--- src/rtl/ads1672_sample_buffer.sv ---
// ADS1672 sample buffer: FWFT FIFO of formatted 32-bit sample words with drop accounting.
// Define ADS_SAMPLE_SEQ_TAG_EN to tag each word with an 8-bit sequence number instead of sign extension.
module ads1672_sample_buffer #(
  parameter int DEPTH = 16
) (
  input  logic                     clk,
  input  logic                     rst_n,
  input  logic [23:0]              sample_in,
  input  logic                     sample_valid,
  input  logic                     clear,
  output logic [31:0]              m_data,
  output logic                     m_valid,
  input  logic                     m_ready,
  output logic [$clog2(DEPTH):0]   level,
  output logic                     overflow,
  output logic [15:0]              dropped_cnt
);

  localparam int AW = $clog2(DEPTH);
  localparam int LW = AW + 1;

  logic [31:0]   mem [DEPTH];
  logic [AW-1:0] wr_ptr;
  logic [AW-1:0] rd_ptr;
  logic [31:0]   word;
  logic          full;
  logic          pop;
  logic          push;
  logic          drop;

  assign full = (level == LW'(DEPTH));
  assign pop  = m_valid & m_ready & ~clear;
  // A full FIFO still takes a sample when the head word leaves in the same cycle.
  assign push = sample_valid & ~clear & (~full | pop);
  assign drop = sample_valid & ~clear & full & ~pop;

`ifdef ADS_SAMPLE_SEQ_TAG_EN
  logic [7:0] seq;

  assign word = {seq, sample_in};

  always_ff @(posedge clk or negedge rst_n) begin
    if (!rst_n) begin
      seq <= 8'h00;
    end else if (clear) begin
      seq <= 8'h00;
    end else if (sample_valid) begin
      seq <= seq + 8'h01;
    end
  end
`else
  assign word = {{8{sample_in[23]}}, sample_in};
`endif

  always_ff @(posedge clk) begin
    if (push) begin
      mem[wr_ptr] <= word;
    end
  end

  always_ff @(posedge clk or negedge rst_n) begin
    if (!rst_n) begin
      wr_ptr      <= '0;
      rd_ptr      <= '0;
      level       <= '0;
      overflow    <= 1'b0;
      dropped_cnt <= 16'h0000;
    end else if (clear) begin
      wr_ptr      <= '0;
      rd_ptr      <= '0;
      level       <= '0;
      overflow    <= 1'b0;
      dropped_cnt <= 16'h0000;
    end else begin
      if (push) begin
        wr_ptr <= wr_ptr + AW'(1);
      end
      if (pop) begin
        rd_ptr <= rd_ptr + AW'(1);
      end
      level <= level + LW'(push) - LW'(pop);
      if (drop) begin
        overflow <= 1'b1;
        if (dropped_cnt != 16'hFFFF) begin
          dropped_cnt <= dropped_cnt + 16'h0001;
        end
      end
    end
  end

  // Gating on occupancy keeps the unreset storage off the output when empty or in reset.
  assign m_valid = (level != '0);
  assign m_data  = m_valid ? mem[rd_ptr] : 32'h0;

endmodule

--- config.mk ---
export PLATFORM = ihp-sg13g2
export DESIGN_NAME = ads1672_sample_buffer
export DESIGN_NICKNAME = d
export VERILOG_FILES = /design/src/rtl/ads1672_sample_buffer.sv
export SDC_FILE = /design/constraint.sdc
export NUM_CORES = 1
export LEC_CHECK = 0
export BUFFER_PORTS_ARGS = -buffer_cell sg13g2_buf_2
export CAP_MARGIN = 40
export CELL_PAD_IN_SITES_DETAIL_PLACEMENT = 0
export CELL_PAD_IN_SITES_GLOBAL_PLACEMENT = 2
export CORE_MARGIN = 35
export CORE_UTILIZATION = 51
export CTS_CLUSTER_DIAMETER = 80
export DETAILED_ROUTE_END_ITERATION = 7
export PLACE_DENSITY_LB_ADDON = 0.08
export SETUP_SLACK_MARGIN = 0.15
export SYNTH_ARGS = -nofsm -noshare
export SYNTH_HDL_FRONTEND = slang
export SYNTH_SLANG_ARGS = --single-unit
--- constraint.sdc ---
create_clock -name clk -period 4 [get_ports clk]
set_input_delay 0.8 -clock clk [delete_from_list [all_inputs] [get_ports clk]]
set_output_delay 0.8 -clock clk [all_outputs]
set_load 0.02 [all_outputs]
---- Word-level counts from Yosys, hierarchy flattened ----
Memory sizes are Yosys's and may differ from the RTL's.
Cells that the tools add are included.
storage, ports and cells
  register bits ........................... 30
  bits in latches ......................... 0
  bits in writable memories ............... 512
  bits in read-only memories .............. 0
  input port bits ......................... 29
  word-level logic and storage cells ...... 42
  memories kept ........................... 1
operators by class
  add/sub/neg operators ................... 5
  multipliers ............................. 0
  divide/modulo/power cells ............... 0
  $lt $le $gt $ge ......................... 0
  equality and inequality tests ........... 2
  shift operators ......................... 0
  mux-type cells .......................... 13
  bitwise logic cells ..................... 10
  reduce and logical (&&, ||, !) cells .... 6
memory list
  name  depth  bits a word  read ports  clocked after Yosys merged registers in  wr ports  RTL line  text
  mem   16     32           1           0                                        1         22        logic [31:0] mem [DEPTH];
operators with widths
  operator                                                         count
  16-bit two-way mux                                               3
  32-bit two-way mux                                               1
  16-bit by 1-bit adder with 16-bit output, second input constant  1
  4-bit two-way mux                                                4
  16-bit inequality test, second input constant                    1
  4-bit by 1-bit adder with 4-bit output, second input constant    2
  2-bit nonzero test                                               4
  1-bit bitwise AND                                                6
  5-bit by 1-bit adder with 5-bit output                           1
  5-bit equality test, second input constant                       1
  5-bit two-way mux                                                1
  5-bit nonzero test                                               1
  5-bit by 1-bit subtractor with 5-bit output                      1
  1-bit two-way mux                                                4
  1-bit inverter                                                   3
  2-bit AND reduction                                              1
  1-bit OR                                                         1

---- Depth between registers and ports, before layout ----
Gate-level depths: netlist of the first run.
  depth in word-level cells ............... 8
  gate-level depth with buffers ........... 9

---- Least setup slack after synthesis of the first run ----
Ideal clock, no wire load.
  path kind ............................... register to output
  start ................................... register rd_ptr[0]
  end ..................................... output port m_data[24]
  arrival time ............................ 1.481 ns
  path slack .............................. 1.719 ns
  stages on the path, launching flop included .. 8
  path buffers ............................ 3
  cells stage by stage .................... dfrbpq_1 buf_1 buf_1 mux4_1 nor2b_1 a21oi_1 o21ai_1 buf_1
on the way
  cells in the longest elaborated chain, start to end .. 2
RTL lines
  what                    RTL line  text
  from (decl)             24        logic [AW-1:0] rd_ptr;
  from (signal assigned)  79        rd_ptr <= rd_ptr + AW'(1);
  memory 16 x 32 bit      -
  32-bit two-way mux      93        assign m_data = m_valid ? mem[rd_ptr] : 32'h0;
  to (decl)               11        output logic [31:0] m_data,
Every way passes these cells.

---- Worst setup path in the final report of the first run ----
  start ................................... register level[2]
  end ..................................... output port m_data[30]
on the way
  cells in the longest elaborated chain, start to end .. 2
RTL lines
  what                    RTL line  text
  from (decl)             14        output logic [$clog2(DEPTH):0] level,
  from (signal assigned)  81        level <= level + LW'(push) - LW'(pop);
  5-bit nonzero test      92        assign m_valid = (level != '0);
  32-bit two-way mux      93
Every way passes these cells.

==> results of run 1 <==
cells by family (layout without fill, tap and decap cells):
group	count (synthesis)	in the layout
flip-flops	414	414
other	1	384
XOR/XNOR	17	17
AO/OA/AOI/OAI	64	64
buffers and inverters	183	328
multiplexers	511	511
AND/OR/NAND/NOR	168	168
area by class of cell:
type / count / share of cell area
clock buffer: 65 / 0.0664
timing repair buffer: 253 / 0.0484
tie: 384 / 0.0672
sequential: 414 / 0.489
clock inverter: 1 / 0.000175
inverter: 9 / 0.00118
multi-input combinational: 760 / 0.328
routing by layer:
layer,GRT usage,part of all wire
Metal4,0,0.0083
Metal2,0.173,0.54
Metal5,0,0
Metal3,0.118,0.45
power groups by stage:
stage,Combinational [W],Sequential [W],Clock [W]
after floorplan,0.00136,0.00624,0
after global placement,0.00168,0.00630,0
after detailed placement,0.00169,0.00630,0
after CTS,0.00169,0.00626,0.00341
after global routing,0.00181,0.00628,0.00354
final,0.00167,0.00625,0.00336
worst min-delay path: cells and delay by family, from the launching register on:
family / cells / cell delay (ns)
DFF: 1 / 0.17
AOI/OAI and AO/OA: 1 / 0.05
buffers and inverters: 1 / 0.03
synthesized netlist by cell type, drive strengths merged:
cell,n,area share
inv,9,0.0014
and2,4,0.0010
buf,174,0.053
nand3,13,0.0033
or3,1,0.00035
or4,1,0.00040
mux4,96,0.10
tiehi,1,0.00020
and3,4,0.0014
xnor2,9,0.0036
nand2,49,0.0099
dfrbpq,414,0.57
a21oi,33,0.0085
nor3,10,0.0029
xor2,8,0.0032
nor2b,34,0.0086
and4,3,0.0012
a21o,1,0.00035
nor2,27,0.0056
or2,1,0.00025
o21ai,28,0.0071
a22oi,2,0.00061
nand2b,3,0.00076
nor4,12,0.0061
nand4,6,0.0018
mux2,415,0.21
final timing paths:
check                                     start  depth (start not counted)                    endpoint  slack, ns
hold reg to reg            overflow$_DFFE_PN0P_                          2        overflow$_DFFE_PN0P_       0.29
setup / recovery             level[2]$_DFF_PN0_                          7                  m_data[30]       0.87
max in group asynchronous                 rst_n                          3        overflow$_DFFE_PN0P_       2.87
setup reg to reg             level[0]$_DFF_PN0_                          6         mem[2][8]$_DFFE_PP_       1.96
hold / removal             overflow$_DFFE_PN0P_                          2        overflow$_DFFE_PN0P_       0.29
min in group asynchronous                 rst_n                          1  dropped_cnt[3]$_DFFE_PN0P_       0.64
sequential cells by signal, summed over array words and instances, names as in the netlist:
register and count:
mem 384, dropped_cnt 16, level 5, rd_ptr 4, wr_ptr 4, overflow 1
through the flow:
stage          total power, W  hold WS (ns)  utilization
5_1_grt                0.0116         0.313        0.600
3_5_place_dp          0.00799         0.286        0.560
3_3_place_gp          0.00798         0.282        0.560
2_1_floorplan         0.00760         0.299            -
6_report               0.0113         0.291        0.600
4_1_cts                0.0114         0.294        0.600
==> results_dict.tcl, run 1 <==
set metrics [dict create \
    status "finished clean" \
    place_area_mm2 0.0387 \
    detail_route.wl_per_cell_um 33.0 \
    ys_seq_area_frac 0.566 \
    cts_setup_buffers 0 \
    synthesis.area_mm2 0.0358 \
    cts_buffer_depth 3 \
    leakage_nw 2000 \
    multi_input_area_mm2 0.0136 \
    fin_crit_sh 0.783 \
    grt.overflow.total 0 \
    cts_buffers 61 \
    share_comb_of_total_power 0.148 \
    final-setup-viol-count 0 \
    via_per_inst 5.86 \
    syn_to_final_growth_pct 15.7 \
    swShare 0.177 \
    drv_fanout 0 \
    vdd.ir_drop.worst_uv 11700 \
    end_kind "output pin" \
    fin_ws_ns 0.868 \
    dpl_worst_slack_ns 1.18 \
    synthSimpleGateAreaFrac 0.0436 \
    cp_num_buf_inv 3 \
    cp.arrival_ns 2.33 \
    synth_xor_area_frac 0.00688 \
    wl_metal3_mm 28.2 \
    layout_commonest_cell "mux2_1" \
    drv_slew 0 \
    ant_nets 0 \
    gr-usage-all-layers 0.0715 \
    rows 69 \
    critPathTopFamily "simple AND/OR/NAND/NOR gates" \
    yosys_warnings 1 \
    fmax_mhz 319 \
    wirelength_mm 62.2 \
    insertion_delay_ns 0.34 \
    synthCells 1358 \
    wl_metal4_um 518 \
    grt_pass1_vias 12400 \
    fill_cells 3310 \
    clkTransAtPathRegs_ns 0.03 \
    synth_area_per_cell_um2 26.4 \
    start_kind "flip-flop" \
    cts_tree "done" \
    layout.cells.non_filler 1886 \
    fin_crit_ns 3.13 \
    slew_headroom 0.756 \
    holdBufCountCts 0 \
    vias 11100 \
    cts.repair.resized 0 \
    die_y_um 335 \
    ys_types 33 \
    rsz0062_at_grt "false" \
    gp_congestion 0.483 \
    firstDrtPassIters 4 \
    dp.cells 1820 \
    hpwl_mm 46.5 \
    fin_nets 1912 \
    well_tap_count 0 \
    seqPwrFrac 0.554 \
    n_antenna_cell 0 \
    fin_skew_ns 0.00925 \
    synth_compound_area_frac 0.0166 \
    buffer_ports.inserted 83 \
    worst_pin_slew_ns 0.612 \
    antenna_found_initial 0 \
    cp_cell_sequence "nor4_2 > nand2_1 > nand2_1 > buf_1 > o21ai_1 > buf_1 > buf_2" \
    first_iter_violations 383 \
    hold_viol 0 \
    core_area_mm2 0.0691 \
    slowest_stage "buf_1" \
    p_clk_frac 0.298 \
    post-route-drc-count 0 \
    htree_levels 3 \
    crit_type "flip-flop to output pin" \
    grt_pass1_wl_mm 93.7 \
    start_util 0.519 \
    ys_ff_latch 414 \
    io-pin-count 84 \
    synth_comb_area_leader "multiplexers" \
    crit_fanout 8 \
    p_switching_w 0.00200 \
    clockRootBuffer "buf_8" \
    chipWidth_um 335 \
    power_density_mw_per_mm2 272 \
    grt_max_degree 9 \
    final_cell_mix "mux2_1 (415), dfrbpq_1 (414), tiehi (384)" \
    critPathMaxStageDelay_ns 0.35 \
    setup_tns_ns 0 \
    wl_metal2_mm 33.5 \
    cts_sinks 414 \
    muxShareOfSynthArea 0.312 \
    seq_area_mm2 0.0203 \
    intPower_w 0.00928 \
    drive_gt1_frac 0.0912 \
    hp-class "flip-flop to flip-flop" \
    max_cap_viol_count 0 \
    crit_required_ns 3.20 \
    stdcell_area_mm2 0.0415 \
    fp.dieArea_mm2 0.112 \
]
Note: power is estimated with default switching activity, not from simulation.
==> run 2, diff against run 1 <==
--- a/config.mk
+++ b/config.mk
@@ -10,7 +10,7 @@
 export CELL_PAD_IN_SITES_DETAIL_PLACEMENT = 0
 export CELL_PAD_IN_SITES_GLOBAL_PLACEMENT = 2
 export CORE_MARGIN = 35
-export CORE_UTILIZATION = 51
+export CORE_UTILIZATION = 42
 export CTS_CLUSTER_DIAMETER = 80
 export DETAILED_ROUTE_END_ITERATION = 7
 export PLACE_DENSITY_LB_ADDON = 0.08
==> constraint.sdc (replaced) <==
create_clock -name clk -period 2.7 [get_ports clk]
set_input_delay 0.54 -clock clk [delete_from_list [all_inputs] [get_ports clk]]
set_output_delay 0.54 -clock clk [all_outputs]
set_load 0.02 [all_outputs]
==> results_dict.tcl, run 2 (synthesis results as in run 1) <==
set metrics [dict create \
    critPathMaxStageDelay_ns 0.35 \
    rows 76 \
    fin_skew_ns 0.00614 \
    post-route-drc-count 0 \
    final_cell_mix "mux2_1 (415), dfrbpq_1 (413), tiehi (384)" \
    r2r-end "mem[8][8]$_DFFE_PP_" \
    cp_num_buf_inv 3 \
    layout_commonest_cell "mux2_1" \
    grt_pass1_wl_mm 99.1 \
    status "finished clean" \
    dpl_worst_slack_ns 0.376 \
    cts_sinks 414 \
    grt_max_degree 9 \
    clockRootBuffer "buf_16" \
    end_kind "output pin" \
    chipWidth_um 362 \
    cp.depth 7 \
    max_cap_viol_count 0 \
    hold_viol 0 \
    n_antenna_cell 0 \
    fp.dieArea_mm2 0.131 \
    drv_slew 0 \
    start_kind "flip-flop" \
    gr-usage-all-layers 0.0656 \
    core_area_mm2 0.0838 \
    hpwl_mm 49.2 \
    ant_nets 0 \
    hp-class "flip-flop to flip-flop" \
    start_util 0.428 \
    slew_headroom 0.755 \
    firstDrtPassIters 4 \
    die_y_um 362 \
    cp-endpoint "m_data[0]" \
    fin_ws_ns 0.335 \
    wl_metal4_um 101 \
    wl_metal2_mm 34.1 \
    well_tap_count 0 \
    slowest_stage "dfrbpq_1" \
    regToRegSetupSlack_ns 0.69 \
    syn_to_final_growth_pct 17.1 \
    crit_required_ns 2.16 \
    largest_register_ffs 384 \
    clkTransAtPathRegs_ns 0.03 \
    via_per_inst 5.86 \
    drv_fanout 0 \
    io-pin-count 84 \
    top_register "mem" \
    place_area_mm2 0.0390 \
    cts_buffer_depth 3 \
    buffer_ports.inserted 83 \
    cp-startpoint "rd_ptr[2]$_DFFE_PN0P_" \
    cts_buffers 62 \
    cts_tree "done" \
    setup_tns_ns 0 \
    fin_nets 1930 \
    worst-r2r-cell-count 7 \
    wl_metal3_mm 32.4 \
    crit_type "flip-flop to output pin" \
    grt.overflow.total 0 \
    vdd.ir_drop.worst_uv 4960 \
    fin_crit_ns 2.37 \
    fin_crit_sh 0.876 \
    hold_depth 2 \
    power_density_mw_per_mm2 409 \
    antenna_found_initial 0 \
    cp_cell_sequence "buf_2 > buf_1 > mux4_1 > nor2b_1 > a21oi_1 > o21ai_1 > buf_2" \
    worst_pin_slew_ns 0.615 \
    wirelength_mm 66.6 \
    crit-reg2reg-launch "level[2]$_DFF_PN0_" \
    fmax_mhz 423 \
    critPathTopFamily "buffers and inverters" \
    insertion_delay_ns 0.29 \
    grt_pass1_vias 12700 \
    htree_levels 3 \
    rsz0062_at_grt "false" \
    path_common_cell "buf_2" \
    first_iter_violations 352 \
    vias 11200 \
    crit_fanout 8 \
    reg_top3 "mem: 384 flops, dropped_cnt: 16 flops, level: 5 flops" \
    detail_route.wl_per_cell_um 34.9 \
    leakage_nw 2880 \
    drive_gt1_frac 0.107 \
    cp.arrival_ns 1.83 \
    stdcell_area_mm2 0.0420 \
    gp_congestion 0.498 \
    final-setup-viol-count 0 \
]
run 2: cell types whose count changed in the layout (fill, tap and decap cells not counted), sizes merged:
cell	delta
buf	+17
inv	+5
run 2: layout make-up:
cell class	count	area, µm²
flip-flops and latches	414	20300
inverters	9	49.0
multi-input cells	760	13600
fillers	4540	41900
clock inverters	6	39.9
tie cells	384	2790
repair buffers	270	2260
clock buffers	65	2950
run 2: per-layer routing:
layer   part of all wire  vias up  track usage
Metal1                 -     6022            -
Metal2              0.51     5127        0.146
Metal3              0.49       35        0.119
Metal4            0.0015        0            0
Metal5                 0        -            0
run 2: how the worst min path moves through the flow:
stage,start,end
global placement,overflow$_DFFE_PN0P_,overflow$_DFFE_PN0P_
floorplan,mem[9][10]$_DFFE_PP_,mem[9][10]$_DFFE_PP_
finish,overflow$_DFFE_PN0P_,overflow$_DFFE_PN0P_
detailed placement,overflow$_DFFE_PN0P_,overflow$_DFFE_PN0P_
CTS,overflow$_DFFE_PN0P_,overflow$_DFFE_PN0P_
global route,overflow$_DFFE_PN0P_,overflow$_DFFE_PN0P_
run 2: what timing repair did:
item	CTS	global route
hold buffers	0	0
setup endpoints to repair	17	18
hold endpoints to repair	0	0
setup buffers	0	0
resized for setup	1	2
run 2: tightest hold or removal path, stage by stage (launching register included):
cell      delay [ns]
dfrbpq_1        0.18
inv_1           0.03
a21oi_1         0.05
run 2: power breakdown:
group	internal [W]	switching (W)	total, W
sequential	0.00906	0.000208	0.00926
combinational	0.00148	0.00108	0.00256
clock	0.00351	0.00185	0.00536
total	0.0140	0.00314	0.0172
run 2: metrics by stage:
| stage | hold WS [ns] | instances | total power (W) | util |
|---|---|---|---|---|
| finish | 0.293 | 1908 | 0.0172 | 0.501 |
| global placement | 0.281 | 1837 | 0.0119 | 0.465 |
| CTS | 0.294 | 1908 | 0.0173 | 0.500 |
| detailed placement | 0.287 | 1837 | 0.0119 | 0.465 |
| global route | 0.314 | 1908 | 0.0177 | 0.501 |
| floorplan | 0.299 | 1741 | 0.0113 | - |
==> run 3, diff against run 2 <==
--- a/config.mk
+++ b/config.mk
@@ -13,6 +13,7 @@
 export CORE_UTILIZATION = 42
 export CTS_CLUSTER_DIAMETER = 80
 export DETAILED_ROUTE_END_ITERATION = 7
+export HOLD_SLACK_MARGIN = 0.06
 export PLACE_DENSITY_LB_ADDON = 0.08
 export SETUP_SLACK_MARGIN = 0.15
 export SYNTH_ARGS = -nofsm -noshare
==> constraint.sdc (replaced) <==
create_clock -name clk -period 2.7 [get_ports clk]
set_input_delay 0.27 -clock clk [delete_from_list [all_inputs] [get_ports clk]]
set_output_delay 0.27 -clock clk [all_outputs]
set_load 0.02 [all_outputs]
==> results_dict.tcl, run 3 (synthesis results as in run 1) <==
set metrics [dict create \
    drv_slew 0 \
    vias 11000 \
    clockRootBuffer "buf_16" \
    start_util 0.428 \
    buffer_ports.inserted 83 \
    layout_commonest_cell "mux2_1" \
    reg_top3 "mem: 384 flops, dropped_cnt: 16 flops, level: 5 flops" \
    cts_buffers 61 \
    fin_crit_ns 2.27 \
    critPathMaxStageDelay_ns 0.28 \
    die_y_um 362 \
    gr-usage-all-layers 0.0642 \
    drv_fanout 0 \
    slowest_stage "nor4_2" \
    cts.repair.resized 0 \
    rsz0062_at_grt "false" \
    cp.arrival_ns 2.00 \
    slew_headroom 0.679 \
    fin_nets 1920 \
    grt_max_degree 9 \
    fp.dieArea_mm2 0.131 \
    final-setup-viol-count 0 \
    drive_gt1_frac 0.104 \
    well_tap_count 0 \
    crit_type "flip-flop to output pin" \
    max_cap_viol_count 0 \
    n_antenna_cell 0 \
    post-route-drc-count 0 \
    wl_metal4_um 348 \
    maxUsedRoutingLayer "Metal4" \
    cp_cell_sequence "nor4_2 > nand2_1 > nand2_1 > buf_1 > buf_1 > o21ai_1 > buf_2" \
    crit_required_ns 2.43 \
    wl_metal2_mm 33.0 \
    crit_fanout 8 \
    final_cell_mix "mux2_1 (415), dfrbpq_1 (414), tiehi (384)" \
    firstDrtPassIters 4 \
    htree_levels 3 \
    chipWidth_um 362 \
    core_area_mm2 0.0838 \
    fin_crit_sh 0.840 \
    io-pin-count 84 \
    hpwl_mm 48.7 \
    critPathTopFamily "simple AND/OR/NAND/NOR gates" \
    cts_tree "done" \
    cts_sinks 414 \
    wirelength_mm 65.9 \
    top_register "mem" \
    gp_congestion 0.497 \
    status "finished clean" \
    holdBufCountCts 0 \
    fin_skew_ns 0.00879 \
    hp-class "input pin to flip-flop" \
    grt_pass1_wl_mm 97.3 \
    first_iter_violations 389 \
    largest_register_ffs 384 \
    p_clk_frac 0.312 \
    p_switching_w 0.00313 \
    worst_pin_slew_ns 0.804 \
    swShare 0.182 \
    leakage_nw 2890 \
    hold_viol 0 \
    via_per_inst 5.83 \
    vdd.ir_drop.worst_uv 4290 \
    seqPwrFrac 0.539 \
    ant_nets 0 \
    cts_setup_buffers 0 \
    setup_tns_ns 0 \
    wl_metal3_mm 32.6 \
    power_density_mw_per_mm2 410 \
    cts_buffer_depth 3 \
    grt.overflow.total 0 \
    detail_route.wl_per_cell_um 34.8 \
    final_core_util 0.499 \
    start_kind "flip-flop" \
    end_kind "output pin" \
    grt_pass1_vias 12400 \
    clkTransAtPathRegs_ns 0.03 \
    antenna_found_initial 0 \
    syn_to_final_growth_pct 16.8 \
    intPower_w 0.0140 \
    fmax_mhz 441 \
    insertion_delay_ns 0.29 \
    rows 76 \
    share_comb_of_total_power 0.149 \
    cp_num_buf_inv 3 \
]
-- run 3: stage by stage --
stage	total power, W	worst slack, ns	instances	hold slack (ns)	area (µm²)
detailed placement	0.0119	0.555	1828	0.285	38900
global placement	0.0119	0.547	1828	0.282	38900
floorplan	0.0113	0.949	1741	0.299	38600
CTS	0.0173	0.335	1895	0.105	41900
finish	0.0172	0.433	1895	0.153	41900
global route	0.0177	0.177	1895	0.112	41900
-- run 3: final cells by class --
| cell class | instances | area [µm²] |
|---|---|---|
| fillers | 4525 | 42000 |
| flip-flops and latches | 414 | 20300 |
| multi-input cells | 760 | 13600 |
| clock buffers | 65 | 2950 |
| tie cells | 384 | 2790 |
| repair buffers | 261 | 2190 |
| inverters | 9 | 49.0 |
| clock inverters | 2 | 10.9 |
-- run 3: layer usage --
| metal | GRT usage | vias to the layer above |
|---|---|---|
| Metal1 | - | 5987 |
| Metal2 | 0.143 | 5007 |
| Metal3 | 0.116 | 47 |
| Metal4 | 0 | 0 |
| Metal5 | 0 | - |
-- run 3: worst register-to-register path: cells and delay by family (launching register included) --
kind          cells  stage delay (ns)
simple gates      4             1.09
buf+inv           1             0.32
flops             1             0.26
mux               1             0.16
-- run 3: path summary, 6_finish.rpt --
kind,startpoint,to,slack [ns],cells after the start
setup / recovery,level[2]$_DFF_PN0_,m_data[10],0.43,7
hold / removal,clear,overflow$_DFFE_PN0P_,0.15,2
setup reg to reg,level[2]$_DFF_PN0_,mem[6][11]$_DFFE_PP_,0.75,6
hold reg to reg,overflow$_DFFE_PN0P_,overflow$_DFFE_PN0P_,0.29,2
max in group asynchronous,rst_n,dropped_cnt[14]$_DFFE_PN0P_,2.04,3
min in group asynchronous,rst_n,overflow$_DFFE_PN0P_,0.20,1
-- run 3: power groups by stage --
| stage | Combinational (W) | Clock (W) | Sequential [W] |
|---|---|---|---|
| after floorplan | 0.00202 | 0 | 0.00924 |
| after global placement | 0.00260 | 0 | 0.00933 |
| after detailed placement | 0.00260 | 0 | 0.00933 |
| after CTS | 0.00262 | 0.00542 | 0.00927 |
| after global routing | 0.00278 | 0.00562 | 0.00931 |
| final | 0.00256 | 0.00536 | 0.00926 |
